[config.mk]
export PLATFORM = ihp-sg13g2
export DESIGN_NAME = firebird7_in_gate2_ijtag_access_ctrl
export DESIGN_NICKNAME = d
export VERILOG_FILES = /design/src/rtl/firebird7_in_gate2_ijtag_access_ctrl.sv
export SDC_FILE = /design/constraint.sdc
export NUM_CORES = 1
export LEC_CHECK = 0
export BUFFER_PORTS_ARGS = -buffer_cell sg13g2_buf_2
export CAP_MARGIN = 20
export CORE_MARGIN = 24
export CORE_UTILIZATION = 55
export CTS_CLUSTER_DIAMETER = 80
export DETAILED_ROUTE_END_ITERATION = 6
export PLACE_DENSITY = 0.82
export RECOVER_POWER = 50
export SYNTH_ARGS = -nofsm -noshare
export SYNTH_HDL_FRONTEND = slang
export SYNTH_SLANG_ARGS = --single-unit
[constraint.sdc]
create_clock -name ijtag_tck -period 8.5 [get_ports ijtag_tck]
set_input_delay 1.275 -clock ijtag_tck [delete_from_list [all_inputs] [get_ports ijtag_tck]]
set_output_delay 1.275 -clock ijtag_tck [all_outputs]
set_load 0.01 [all_outputs]
[src/rtl/firebird7_in_gate2_ijtag_access_ctrl.sv]
// rtl/firebird7_in_gate2_ijtag_access_ctrl.sv - IJTAG initiator driving the gate2 network control pins
// Runs one capture/shift/update command per handshake and returns the scanned-out vector.
module firebird7_in_gate2_ijtag_access_ctrl #(
  parameter int MAX_LEN = 64,
  parameter int LEN_W   = $clog2(MAX_LEN + 1)
) (
  input  logic               ijtag_tck,
  input  logic               ijtag_reset,
  input  logic               cmd_valid,
  output logic               cmd_ready,
  input  logic [LEN_W-1:0]   cmd_len,
  input  logic               cmd_capture,
  input  logic               cmd_update,
  input  logic [MAX_LEN-1:0] cmd_si,
  output logic               rsp_valid,
  input  logic               rsp_ready,
  output logic [MAX_LEN-1:0] rsp_so,
  output logic               ijtag_sel,
  output logic               ijtag_ce,
  output logic               ijtag_se,
  output logic               ijtag_ue,
  output logic               ijtag_si,
  input  logic               ijtag_so
);

  localparam int IDX_W = (MAX_LEN > 1) ? $clog2(MAX_LEN) : 1;
  localparam logic [LEN_W-1:0] MAX_LEN_V = LEN_W'(MAX_LEN);

  typedef enum logic [2:0] {
    IDLE,
    CAPTURE,
    SHIFT,
    UPDATE,
    RESP
  } state_t;

  state_t             state;
  state_t             state_nxt;
  logic [LEN_W-1:0]   len_q;
  logic [LEN_W-1:0]   len_d;
  logic [LEN_W-1:0]   cnt;
  logic [LEN_W-1:0]   cnt_nxt;
  logic               capture_q;
  logic               capture_d;
  logic               update_q;
  logic               update_d;
  logic [MAX_LEN-1:0] si_q;
  logic [MAX_LEN-1:0] si_d;
  logic [MAX_LEN-1:0] so_d;
  logic [IDX_W-1:0]   so_idx;
  logic [IDX_W-1:0]   si_idx;
  logic               sel_d;
  logic               ce_d;
  logic               se_d;
  logic               ue_d;
  logic               si_bit_d;

  // First enabled phase in CAPTURE, SHIFT, UPDATE order; RESP when none remain.
  function automatic state_t first_phase(input logic cap, input logic shf, input logic upd);
    if (cap) return CAPTURE;
    else if (shf) return SHIFT;
    else if (upd) return UPDATE;
    else return RESP;
  endfunction

  always_comb begin
    state_nxt = state;
    len_d     = len_q;
    capture_d = capture_q;
    update_d  = update_q;
    si_d      = si_q;
    cnt_nxt   = cnt;
    so_d      = rsp_so;
    so_idx    = cnt[IDX_W-1:0];

    case (state)
      IDLE: begin
        if (cmd_valid && cmd_ready) begin
          len_d     = (cmd_len > MAX_LEN_V) ? MAX_LEN_V : cmd_len;
          capture_d = cmd_capture;
          update_d  = cmd_update;
          si_d      = cmd_si;
          so_d      = '0;
          cnt_nxt   = '0;
          state_nxt = first_phase(cmd_capture, len_d != '0, cmd_update);
        end
      end
      CAPTURE: state_nxt = first_phase(1'b0, len_q != '0, update_q);
      SHIFT: begin
        so_d[so_idx] = ijtag_so;
        if (cnt == len_q - 1'b1) begin
          cnt_nxt   = '0;
          state_nxt = update_q ? UPDATE : RESP;
        end else begin
          cnt_nxt = cnt + 1'b1;
        end
      end
      UPDATE: state_nxt = RESP;
      RESP: if (rsp_ready) state_nxt = IDLE;
      default: state_nxt = IDLE;
    endcase

    // Pin values are decoded from the upcoming state so every output leaves a flop.
    sel_d    = (state_nxt == CAPTURE) || (state_nxt == SHIFT) || (state_nxt == UPDATE);
    ce_d     = (state_nxt == CAPTURE);
    se_d     = (state_nxt == SHIFT);
    ue_d     = (state_nxt == UPDATE);
    si_idx   = cnt_nxt[IDX_W-1:0];
    si_bit_d = se_d ? si_d[si_idx] : 1'b0;
  end

  always_ff @(posedge ijtag_tck or posedge ijtag_reset) begin
    if (ijtag_reset) begin
      state     <= IDLE;
      len_q     <= '0;
      cnt       <= '0;
      capture_q <= 1'b0;
      update_q  <= 1'b0;
      si_q      <= '0;
      rsp_so    <= '0;
      cmd_ready <= 1'b1;
      rsp_valid <= 1'b0;
      ijtag_sel <= 1'b0;
      ijtag_ce  <= 1'b0;
      ijtag_se  <= 1'b0;
      ijtag_ue  <= 1'b0;
      ijtag_si  <= 1'b0;
    end else begin
      state     <= state_nxt;
      len_q     <= len_d;
      cnt       <= cnt_nxt;
      capture_q <= capture_d;
      update_q  <= update_d;
      si_q      <= si_d;
      rsp_so    <= so_d;
      cmd_ready <= (state_nxt == IDLE);
      rsp_valid <= (state_nxt == RESP);
      ijtag_sel <= sel_d;
      ijtag_ce  <= ce_d;
      ijtag_se  <= se_d;
      ijtag_ue  <= ue_d;
      ijtag_si  <= si_bit_d;
    end
  end

endmodule

After elaboration in Yosys (flattened, before gate mapping)
Index checks and enable logic that the tools add are counted.
{"block": "totals", "latchBits": 0, "elab_cells": 64, "rom_bits": 0, "mem_bits_rw": 0, "mem_count": 0, "ff_bits": 153}
{"block": "classes", "bitwise_logic": 0, "magnitude_cmp": 4, "add_sub_neg": 2, "n_reduce_logical": 11, "eq_ne": 10, "shift": 0, "multipliers": 0, "mux": 23, "div_mod_pow": 0}
{"cell": "$mux W64", "count": 3}
{"cell": "$pmux W64 S2", "count": 1}
{"cell": "$bwmux W64", "count": 1}
{"cell": "$mux W3", "count": 8}
{"cell": "$mux W7", "count": 3}
{"cell": "$pmux W3 S5", "count": 1}
{"cell": "$lt A6 B7 Y1 const B", "count": 2}
{"cell": "$pmux W7 S2", "count": 1}
{"cell": "$reduce_bool A7 Y1", "count": 2}
{"cell": "$eq A3 B2 Y1 const B", "count": 4}
{"cell": "$add A7 B1 Y7 const B", "count": 1}
{"cell": "$eq A7 B7 Y1", "count": 1}
{"cell": "$gt A7 B7 Y1 const B", "count": 1}
{"cell": "$sub A7 B1 Y7 const B", "count": 1}
{"cell": "$bmux W1 S6", "count": 1}
{"cell": "$demux W1 S6", "count": 1}
{"cell": "$eq A3 B1 Y1 const B", "count": 2}
{"cell": "$eq A3 B3 Y1 const B", "count": 2}
{"cell": "$ge A6 B1 Y1 const B", "count": 1}
{"cell": "$logic_not A3 Y1", "count": 2}
{"cell": "$reduce_and A2 Y1", "count": 2}
{"cell": "$mux W1", "count": 3}
{"cell": "$logic_and A1 B1 Y1", "count": 2}
{"cell": "$logic_or A1 B1 Y1", "count": 2}
{"cell": "other kinds (2)", "count": 2}

Logic depth before layout (Yosys ltp)
Gate-level depths: netlist of run 1.
{"block": "depth", "word_depth": 10, "ltp_mapped": 16, "depth_no_buf": 11}

Least setup slack after synthesis of run 1
No wires, ideal clock.
{"block": "synth_timing", "path_type": "input -> register", "from": "input cmd_valid", "to": "register ijtag_si", "t_required_ps": 8373, "stages": 14, "arrival_ps": 2605, "slack_ps": 5768, "path_cell_list": "inv_1 nor2_1 buf_2 nor2_1 and2_1 buf_1 nor3_2 buf_8 buf_8 mux2_1 mux4_1 nand3b_1 nand4_1 o21ai_1"}
{"block": "synth_via", "elab_chain_cells": 6, "elab_cells_between_ends": 11, "classes_between": "eq/ne: 1; mux: 9; reduce/logical: 1"}
{"element": "start, declared", "line": "9", "rtl": "input logic cmd_valid,"}
{"element": "$logic_and A1 B1 Y1 *", "line": "78", "rtl": "if (cmd_valid && cmd_ready) begin"}
{"element": "$mux W7 or $mux W64 (tied branches)", "line": "78"}
{"element": "$pmux W7 S2 or $mux W64 (tied branches)", "line": "76", "rtl": "case (state)"}
{"element": "$bmux W1 S6", "line": "109", "rtl": "si_bit_d = se_d ? si_d[si_idx] : 1'b0;"}
{"element": "$mux W1 (not written as such)", "line": "109"}
{"element": "$mux W1 *", "line": "109"}
{"element": "via si_bit_d", "line": "56", "rtl": "logic si_bit_d;"}
{"element": "end signal, assigned", "line": "142", "rtl": "ijtag_si <= si_bit_d;"}
{"element": "end, declared", "line": "22", "rtl": "output logic ijtag_si,"}
The timed path passes the listed nets; every way through them passes the cells marked *. The select of a mux whose other input is x is not followed.
A chain may end at the register's enable or synchronous reset.

Worst setup path after layout of run 1
Same ends and word-level chain as after synthesis.

==> results of run 1 <==
==> per-stage QoR <==
| step | total power [W] | hold WS [ps] | instance area (um^2) |
|---|---|---|---|
| 6_report | 0.00321 | 283 | 16900 |
| 2_1_floorplan | 0.00219 | 284 | 14200 |
| 5_1_grt | 0.00335 | 293 | 16900 |
| 3_5_place_dp | 0.00240 | 280 | 15500 |
| 3_3_place_gp | 0.00238 | 274 | 15500 |
| 4_1_cts | 0.00322 | 288 | 17100 |
==> state kept, by name (all words and copies together), names as in the netlist <==
name / cells
cnt: 7
state: 2
len_q: 7
ijtag_sel: 1
ijtag_ce: 1
ijtag_si: 1
ijtag_ue: 1
rsp_so: 64
update_q: 1
cmd_ready: 1
si_q: 64
ijtag_se: 1
rsp_valid: 1
==> power by group <==
group | switching, W | total (W) | internal [W]
Combinational | 0.000552 | 0.00102 | 0.000470
Sequential | 0.0000767 | 0.00138 | 0.00130
Clock | 0.000246 | 0.000807 | 0.000560
==> placed cells by master, fill, tap and decap left out, types with 25 or more instances in the layout <==
cell type  instances
inv_1             25
nand2b_1          26
nor2_1            29
nand2_1           72
mux2_1            83
buf_2             76
dfrbpq_1         152
nand3_1           82
buf_8             33
o21ai_1           88
buf_1            146
==> path summary, 6_finish.rpt <==
check	from	cells after the start	slack (ps)	endpoint
worst max-delay path	cmd_valid	13	5260	ijtag_si
worst min-delay path	rsp_so[16]	2	280	rsp_so[16]
worst max register to register	len_q[1]	12	5710	ijtag_si
worst min register to register	rsp_so[16]	2	280	rsp_so[16]
max in group asynchronous	ijtag_reset	6	6200	len_q[3]
min in group asynchronous	ijtag_reset	2	1260	rsp_so[60]
==> kinds of logic (layout without fill, tap and decap cells) <==
group,Yosys count,after routing
DFF,152,152
muxes,88,88
AOI/OAI and AO/OA,121,121
and+or+nand+nor,337,337
buffers and inverters,80,299
xor gates and xnor gates,6,6
==> metal layers <==
layer	global-route usage	vias up
Metal1	-	3351
Metal2	0.242	3042
Metal3	0.147	262
Metal4	0.00389	2
Metal5	0	-
==> cell usage after synthesis, types with 2 or more instances <==
cell / count
and3_1: 7
buf_8: 4
dfrbpq_1: 152
nand3b_1: 8
buf_2: 7
mux2_1: 83
o21ai_1: 88
nor3_2: 2
xor2_1: 2
nand2_1: 72
a21oi_2: 3
nor2_2: 3
nand2b_1: 26
buf_4: 5
or3_1: 3
xnor2_1: 4
nand3_1: 82
and4_1: 7
buf_1: 44
inv_1: 17
a221oi_1: 10
nand4_1: 11
mux4_1: 5
nor2_1: 29
a21oi_1: 14
a21o_1: 2
or4_1: 7
and2_1: 13
a22oi_1: 4
nor3_1: 17
nor4_1: 19
or2_1: 21
nor2b_1: 9
==> critical path: stages <==
cell	delay, ps
buf_1	100
inv_1	90
nor2_1	200
nor2_1	200
and2_1	190
nor3_2	270
buf_1	250
buf_1	270
mux2_1	170
mux4_1	170
nor2_1	30
or4_1	170
o21ai_1	90
==> area by class of cell <==
type | count | share of cell area
inverter | 20 | 0.00761
clock inverter | 8 | 0.00257
multi-input combinational | 552 | 0.358
sequential | 152 | 0.440
timing repair buffer | 222 | 0.103
clock buffer | 49 | 0.0889
==> flow_summary.yaml, run 1 <==
clock_tree:
  insertion_delay_ps: 370
  cts_setup_buffers: 0
  cts.clk_slew.worst_paths_ps: 30
  cts-resized-gates: 0
  clockRootBuffer: "buf_8"
  cts.path.max_buffers: 3
  htreeDepth: 5
  hold_buffers: 0
  cts_tree: "built"
  cts_buffers: 49
  cts_sinks: 152
placement:
  numPortBuffers: 148
  dpl.hpwl_um: 24000
  dp_slack_ps: 5020
  place_congestion: 0.526
  place_inst: 946
floorplan:
  start_util: 0.571
  placementRows: 41
  io_pins: 149
  die_width_um: 209
  die_height_um: 209
  coreArea_um2: 24800
  dieArea_um2: 43500
  well_tap_count: 0
detailed_routing:
  top_layer_used: "Metal5"
  route.metal3.wl_um: 13700
  antenna_left: 0
  vias: 6657
  wl_metal2_um: 16400
  viasPerCell: 6.64
  wirelength_um: 31500
  wl_per_cell_um: 31.4
  dr.first_iter.drc_count: 524
  drc_errors: 0
  first_pass_iters: 4
  dr_wl_metal4_um: 1440
synthesis:
  synthSimpleGateAreaFrac: 0.219
  yosysSeqAreaShare: 0.525
  synthCells: 784
  avgSynthCellArea_um2: 18.1
  synth_nets: 862
  yosysTopAreaCell: "dfrbpq_1"
  synth_comb_area_leader: "simple AND/OR/NAND/NOR gates"
  synth_compound_area_frac: 0.0833
  ys.flop_type: "dfrbpq_1"
  synth_xor_area_frac: 0.00614
  synthTopCellsByArea: "dfrbpq_1 (52%), mux2_1 (11%), o21ai_1 (5.6%)"
  yosysTopAreaCellShare: 0.525
  synth_mux_area_frac: 0.120
  yosysUniqueCellTypes: 37
  ys_warn_count: 1
  ys_seq_elements: 152
  synth_area_um2: 14200
timing:
  fin_crit_ps: 3240
  tightest_slew_ps: 808
  setup_viol: 0
  grt_setup_unrepaired: "false"
  fanout_violations: 1
  skew_ps: 5.22
  clock.fmax_ghz: 0.308
  finalCritPeriodShare: 0.382
  finalWorstSetupSlack_ps: 5260
  tns_ps: 0
  slew_headroom: 0.678
  slew_viol_final: 0
  hold_violations: 0
min_path:
  hp-class: "reg2reg"
cells_and_area:
  antenna_cells: 0
  fillers: 1187
  drive_gt1_frac: 0.135
  nNetsFinal: 1075
  multi_input_area_um2: 6050
  ff_latch_area_um2: 7450
  stdcell_count: 1003
  area_growth_pct: 19.2
  fin_util: 0.681
global_route:
  grt_start_max_net_pins: 17
  grt_pass1_wl_um: 47200
  track_usage: 0.0955
  antenna_found_initial: 0
  grt_pass1_vias: 6632
  overflow: 0
power_and_ir_drop:
  vdd_drop_max_v: 0.00194
  leakage_nw: 606
  powerDensity_nw_per_um2: 190
worst_setup_path:
  crit_arrival_ps: 3480
  cp_max_fo: 8
  crit_required_ps: 8740
  cp-end-kind: "flop"
  critical_path_class: "in2reg"
  worst_setup_path_start_kind: "input port"
job:
  cap_violations: 0
outcome:
  status: "finished with violations"
  violations: "fanout limit"
(Power assumes the default switching activity.)
==> run 2: changes to the inputs <==
- clock period: 8.5 -> 3.4 ns (I/O delays scaled with it)
==> run 2 against run 1 <==
  * The run still ends with fanout limit unresolved
  * Via count decreased by 0.45%
  * Critical endpoint unchanged
  * Power is 150% higher
  * First-iteration DRC count shrank 21%
  * Die area did not move
  * Design area increased by 0.32%
  * Clock power increased to 2.5 times the previous value
  * Critical path depth fell by 1
  * Final cell count rose by 0.20%
  * Combinational power increased by 150%
  * Sequential power grew to 2.5 times the previous value
  * Sequential share of layout area decreased by 0.14 points
  * Register-to-register slack worse by 4800 ps
==> flow_summary.yaml, run 2 (synthesis gave the netlist of run 1 again) <==
global_route:
  antenna_found_initial: 0
  track_usage: 0.0931
  grt_pass1_vias: 6692
  overflow: 0
  grt_start_max_net_pins: 17
  grt_pass1_wl_um: 45900
clock_tree:
  htreeDepth: 5
  cts-resized-gates: 0
  cts_sinks: 152
  cts_buffers: 49
  hold_buffers: 0
  clockRootBuffer: "buf_8"
  insertion_delay_ps: 380
  cts_setup_buffers: 0
  cts_tree: "built"
  cts.clk_slew.worst_paths_ps: 30
  cts.path.max_buffers: 3
timing:
  tightest_slew_ps: 553
  hold_violations: 0
  skew_ps: 8.22
  slew_headroom: 0.779
  fanout_violations: 1
  tns_ps: 0
  clock.fmax_ghz: 0.395
  grt_setup_unrepaired: "false"
  fin_crit_ps: 2530
  setup_viol: 0
  slew_viol_final: 0
  finalCritPeriodShare: 0.744
cells_and_area:
  antenna_cells: 0
  area_growth_pct: 19.6
  top_regs: "rsp_so: 64 flops, si_q: 64 flops"
  nNetsFinal: 1077
  final_common_cell: "dfrbpq_1"
  layout_common_cells: "dfrbpq_1 (152), buf_1 (135), buf_2 (89), o21ai_1 (88), mux2_1 (83)"
  drive_gt1_frac: 0.149
floorplan:
  dieArea_um2: 43500
  die_height_um: 209
  placementRows: 41
  well_tap_count: 0
  start_util: 0.571
  coreArea_um2: 24800
  die_width_um: 209
  io_pins: 149
worst_setup_path:
  cp_cell_sequence: "buf_1 > nand2b_1 > nor2_1 > a22oi_1 > and4_1 > nor3_2 > buf_1 > mux2_1 > mux4_1 > or2_1 > nand4_1 > o21ai_1"
  cp_max_fo: 8
  critical_path_class: "reg2reg"
  slowest_stage: "buf_1"
  critPathMaxStageDelay_ps: 320
  path_buf_inv: 2
  worst_setup_path_start_kind: "flop"
  crit_arrival_ps: 2780
  cp_top_family: "simple AND/OR/NAND/NOR gates"
  crit_required_ps: 3650
  cp-end-kind: "flop"
  timing.critical_path.mode_cell: "buf_1"
detailed_routing:
  wirelength_um: 30400
  first_pass_iters: 5
  antenna_left: 0
  vias: 6627
  drc_errors: 0
  wl_per_cell_um: 30.2
  dr.first_iter.drc_count: 414
  viasPerCell: 6.59
placement:
  numPortBuffers: 148
  dpl.hpwl_um: 23100
  place_congestion: 0.522
min_path:
  hp-class: "reg2reg"
power_and_ir_drop:
  leakage_nw: 615
  power_w: 0.00801
  powerDensity_nw_per_um2: 471
  vdd_drop_max_v: 0.00863
outcome:
  violations: "fanout limit"
  status: "finished with violations"
job:
  cap_violations: 0
-- run 2: changes by cell type in the layout (fill, tap and decap cells not counted) --
cell,previous run,this run
buf_2,76,89
buf_1,146,135
a21oi_1,15,14
a21oi_2,2,3
nor4_1,20,19
nor4_2,0,1
-- run 2: final timing paths --
check | startpoint | to | slack [ps] | cells past startpoint
min | rsp_so[14] | rsp_so[14] | 280 | 2
min reg2reg | rsp_so[14] | rsp_so[14] | 280 | 2
max reg2reg | cnt[4] | ijtag_si | 870 | 12
max | cnt[4] | ijtag_si | 870 | 12
max in group asynchronous | ijtag_reset | ijtag_se | 2030 | 6
min in group asynchronous | ijtag_reset | rsp_so[12] | 460 | 2
-- run 2: worst reg2reg max path: cells and delay by family (launching register included) --
family | cells | stage delay [ps]
multiplexers | 2 | 430
AO/OA/AOI/OAI | 2 | 310
buffers and inverters | 2 | 500
flip-flops | 1 | 250
AND/OR/NAND/NOR | 6 | 940
-- run 2: metal layers --
metal   GRT usage  vias to the layer above  routed length [um]
Metal5          0                        -                  18
Metal4          0                        2                1400
Metal3      0.153                      235               13900
Metal2      0.227                     3048               15000
Metal1          -                     3342                   -
-- run 2: through the flow --
| step | cells | worst slack, ps | util | area, um^2 | hold slack [ps] |
|---|---|---|---|---|---|
| final | 1005 | 870 | 0.683 | 17000 | 283 |
| after global routing | 1005 | 695 | 0.683 | 17000 | 300 |
| after CTS | 1005 | 895 | 0.688 | 17100 | 286 |
| after detailed placement | 948 | 713 | 0.625 | 15500 | 279 |
| after global placement | 948 | 823 | 0.625 | 15500 | 274 |
| after floorplan | 784 | 92.6 | - | 14200 | 284 |
-- run 2: layout make-up --
class,count,area (um^2)
multi-input cells,552,6070
fillers,1135,7870
repair buffers,224,1790
clock buffers,49,1500
clock inverters,8,43.5
flip-flops and latches,152,7450
inverters,20,129
-- run 2: power by group --
part / switching (W) / internal (W) / total (W)
clock network: 0.000618 / 0.00140 / 0.00202
logic: 0.00135 / 0.00118 / 0.00254
registers: 0.000194 / 0.00326 / 0.00345
total: 0.00217 / 0.00584 / 0.00801
==> run 3: changes to the inputs <==
- CORE_UTILIZATION: 55 -> 51
- PLACE_DENSITY: 0.82 -> 0.8
- clock period: 3.4 -> 2.25 ns (I/O delays scaled with it)
==> run 3 against run 2 <==
  * The flow still finishes with violations (fanout limit)
  * Final cell count rose by 2.6%
  * Clock power rose by 50%
  * Sequential power is 52% higher
  * Worst hold slack worse by 140 ps
  * Sequential cell count unchanged
  * Largest power group unchanged
==> flow_summary.yaml, run 3 (synthesis gave the netlist of run 1 again) <==
worst_setup_path:
  critical_path_class: "reg2reg"
  cp_cell_sequence: "or4_1 > nor3_1 > a21oi_2 > and4_1 > nor3_2 > buf_4 > buf_4 > mux2_1 > nand2_1 > nand4_1 > o21ai_1 > o21ai_1"
  cp_top_family: "simple AND/OR/NAND/NOR gates"
  crit_arrival_ps: 2380
  cp_max_fo: 8
  path_buf_inv: 2
  critPathMaxStageDelay_ps: 280
  slowest_stage: "or4_1"
  worst_setup_path_start_kind: "flop"
  crit_required_ps: 2500
  cp-end-kind: "flop"
placement:
  place_congestion: 0.523
  placed_area_um2: 15700
  dpl.hpwl_um: 24700
  numPortBuffers: 148
clock_tree:
  insertion_delay_ps: 380
  htreeDepth: 5
  cts_buffers: 49
  clockRootBuffer: "buf_8"
  cts_sinks: 152
  cts_tree: "built"
  cts.path.max_buffers: 3
  cts.clk_slew.worst_paths_ps: 30
power_and_ir_drop:
  pwr-share-clk: 0.248
  vdd_drop_max_v: 0.00954
  seq_power_share: 0.426
  leakage_nw: 738
  power.net_switching_w: 0.00333
  switching_share: 0.271
  p_comb_frac: 0.326
  powerDensity_nw_per_um2: 710
  p_int_w: 0.00894
timing:
  fanout_violations: 1
  fin_crit_ps: 2130
  setup_viol: 0
  holdWs_ps: 140
  finalCritPeriodShare: 0.946
  skew_ps: 13.0
  clock.fmax_ghz: 0.470
  slew_headroom: 0.813
  slew_viol_final: 0
  hold_violations: 0
  tightest_slew_ps: 470
outcome:
  violations: "fanout limit"
  status: "finished with violations"
floorplan:
  io_pins: 149
  coreArea_um2: 27100
  start_util: 0.524
  placementRows: 43
  die_height_um: 215
  dieArea_um2: 46100
  well_tap_count: 0
  die_width_um: 215
cells_and_area:
  layout_common_cells: "dfrbpq_1 (152), buf_1 (125), buf_2 (122), o21ai_1 (88), mux2_1 (83)"
  antenna_cells: 0
  nNetsFinal: 1103
  design_area_um2: 17300
  area_growth_pct: 21.7
  drive_gt1_frac: 0.182
  top_regs: "rsp_so: 64 flops, si_q: 64 flops"
  final_common_cell: "dfrbpq_1"
  fillers: 1320
detailed_routing:
  wl_per_cell_um: 30.6
  dr.first_iter.drc_count: 481
  wirelength_um: 31500
  viasPerCell: 6.49
  antenna_left: 0
  drc_errors: 0
  first_pass_iters: 4
  vias: 6695
min_path:
  hp-class: "in2reg"
global_route:
  antenna_found_initial: 0
  grt_pass1_vias: 6699
  track_usage: 0.0899
  grt_pass1_wl_um: 47000
  grt_start_max_net_pins: 17
  overflow: 0
job:
  cap_violations: 0
-- run 3: cell types whose count changed in the layout (fill, tap and decap cells not counted) --
| cell | previous run | this run |
|---|---|---|
| buf_8 | 33 | 34 |
| a21oi_2 | 3 | 4 |
| buf_1 | 135 | 125 |
| buf_4 | 0 | 2 |
| nor4_2 | 1 | 2 |
| a21oi_1 | 14 | 13 |
| buf_2 | 89 | 122 |
| nor4_1 | 19 | 18 |
-- run 3: power by group through the flow --
stage / Clock (W) / Combinational, W / Sequential (W)
floorplan: 0 / 0.00310 / 0.00515
global placement: 0 / 0.00385 / 0.00523
detailed placement: 0 / 0.00391 / 0.00525
CTS: 0.00306 / 0.00395 / 0.00523
global route: 0.00318 / 0.00434 / 0.00529
finish: 0.00304 / 0.00400 / 0.00523
-- run 3: metal layers --
metal   vias up  part of all wire  routed length (um)  track usage
Metal5        -          0.000095                   3            0
Metal4        2             0.044                1400      0.00183
Metal3      229              0.45               14100        0.143
Metal2     3065              0.51               16000        0.223
Metal1     3399                 -                   -            -
-- run 3: path summary, 6_finish.rpt --
kind | endpoint | startpoint | slack (ps) | cells after the start
worst max-delay path | ijtag_si | len_q[1] | 120 | 12
worst min register to register | rsp_so[17] | rsp_so[17] | 280 | 2
worst max register to register | ijtag_si | len_q[1] | 120 | 12
min in group asynchronous | rsp_so[13] | ijtag_reset | 320 | 2
worst min-delay path | ijtag_ce | cmd_capture | 140 | 2
max in group asynchronous | si_q[2] | ijtag_reset | 1200 | 5
-- run 3: final cells by class --
class | count | area [um^2] | share of cell area
timing repair buffer | 250 | 2070 | 0.120
clock inverter | 8 | 43.5 | 0.00252
multi-input combinational | 552 | 6090 | 0.352
clock buffer | 49 | 1500 | 0.0871
sequential | 152 | 7450 | 0.431
inverter | 20 | 129 | 0.00746
-- run 3: through the flow --
step | total power [W] | cells | setup WS (ps) | util | setup TNS (ps)
after global routing | 0.0128 | 1031 | -15.6 | 0.638 | -15.6
after global placement | 0.00908 | 968 | 193 | 0.581 | 0
after floorplan | 0.00825 | 784 | 304 | - | 0
after CTS | 0.0122 | 1025 | 128 | 0.638 | 0
after detailed placement | 0.00916 | 968 | 147 | 0.581 | 0
final | 0.0123 | 1031 | 121 | 0.638 | 0
-- run 3: timing repair --
item / in CTS / in global routing
setup buffers: 0 / 6
setup endpoints to repair: 0 / 1
hold buffers: 0 / 0
resized for setup: 0 / 4
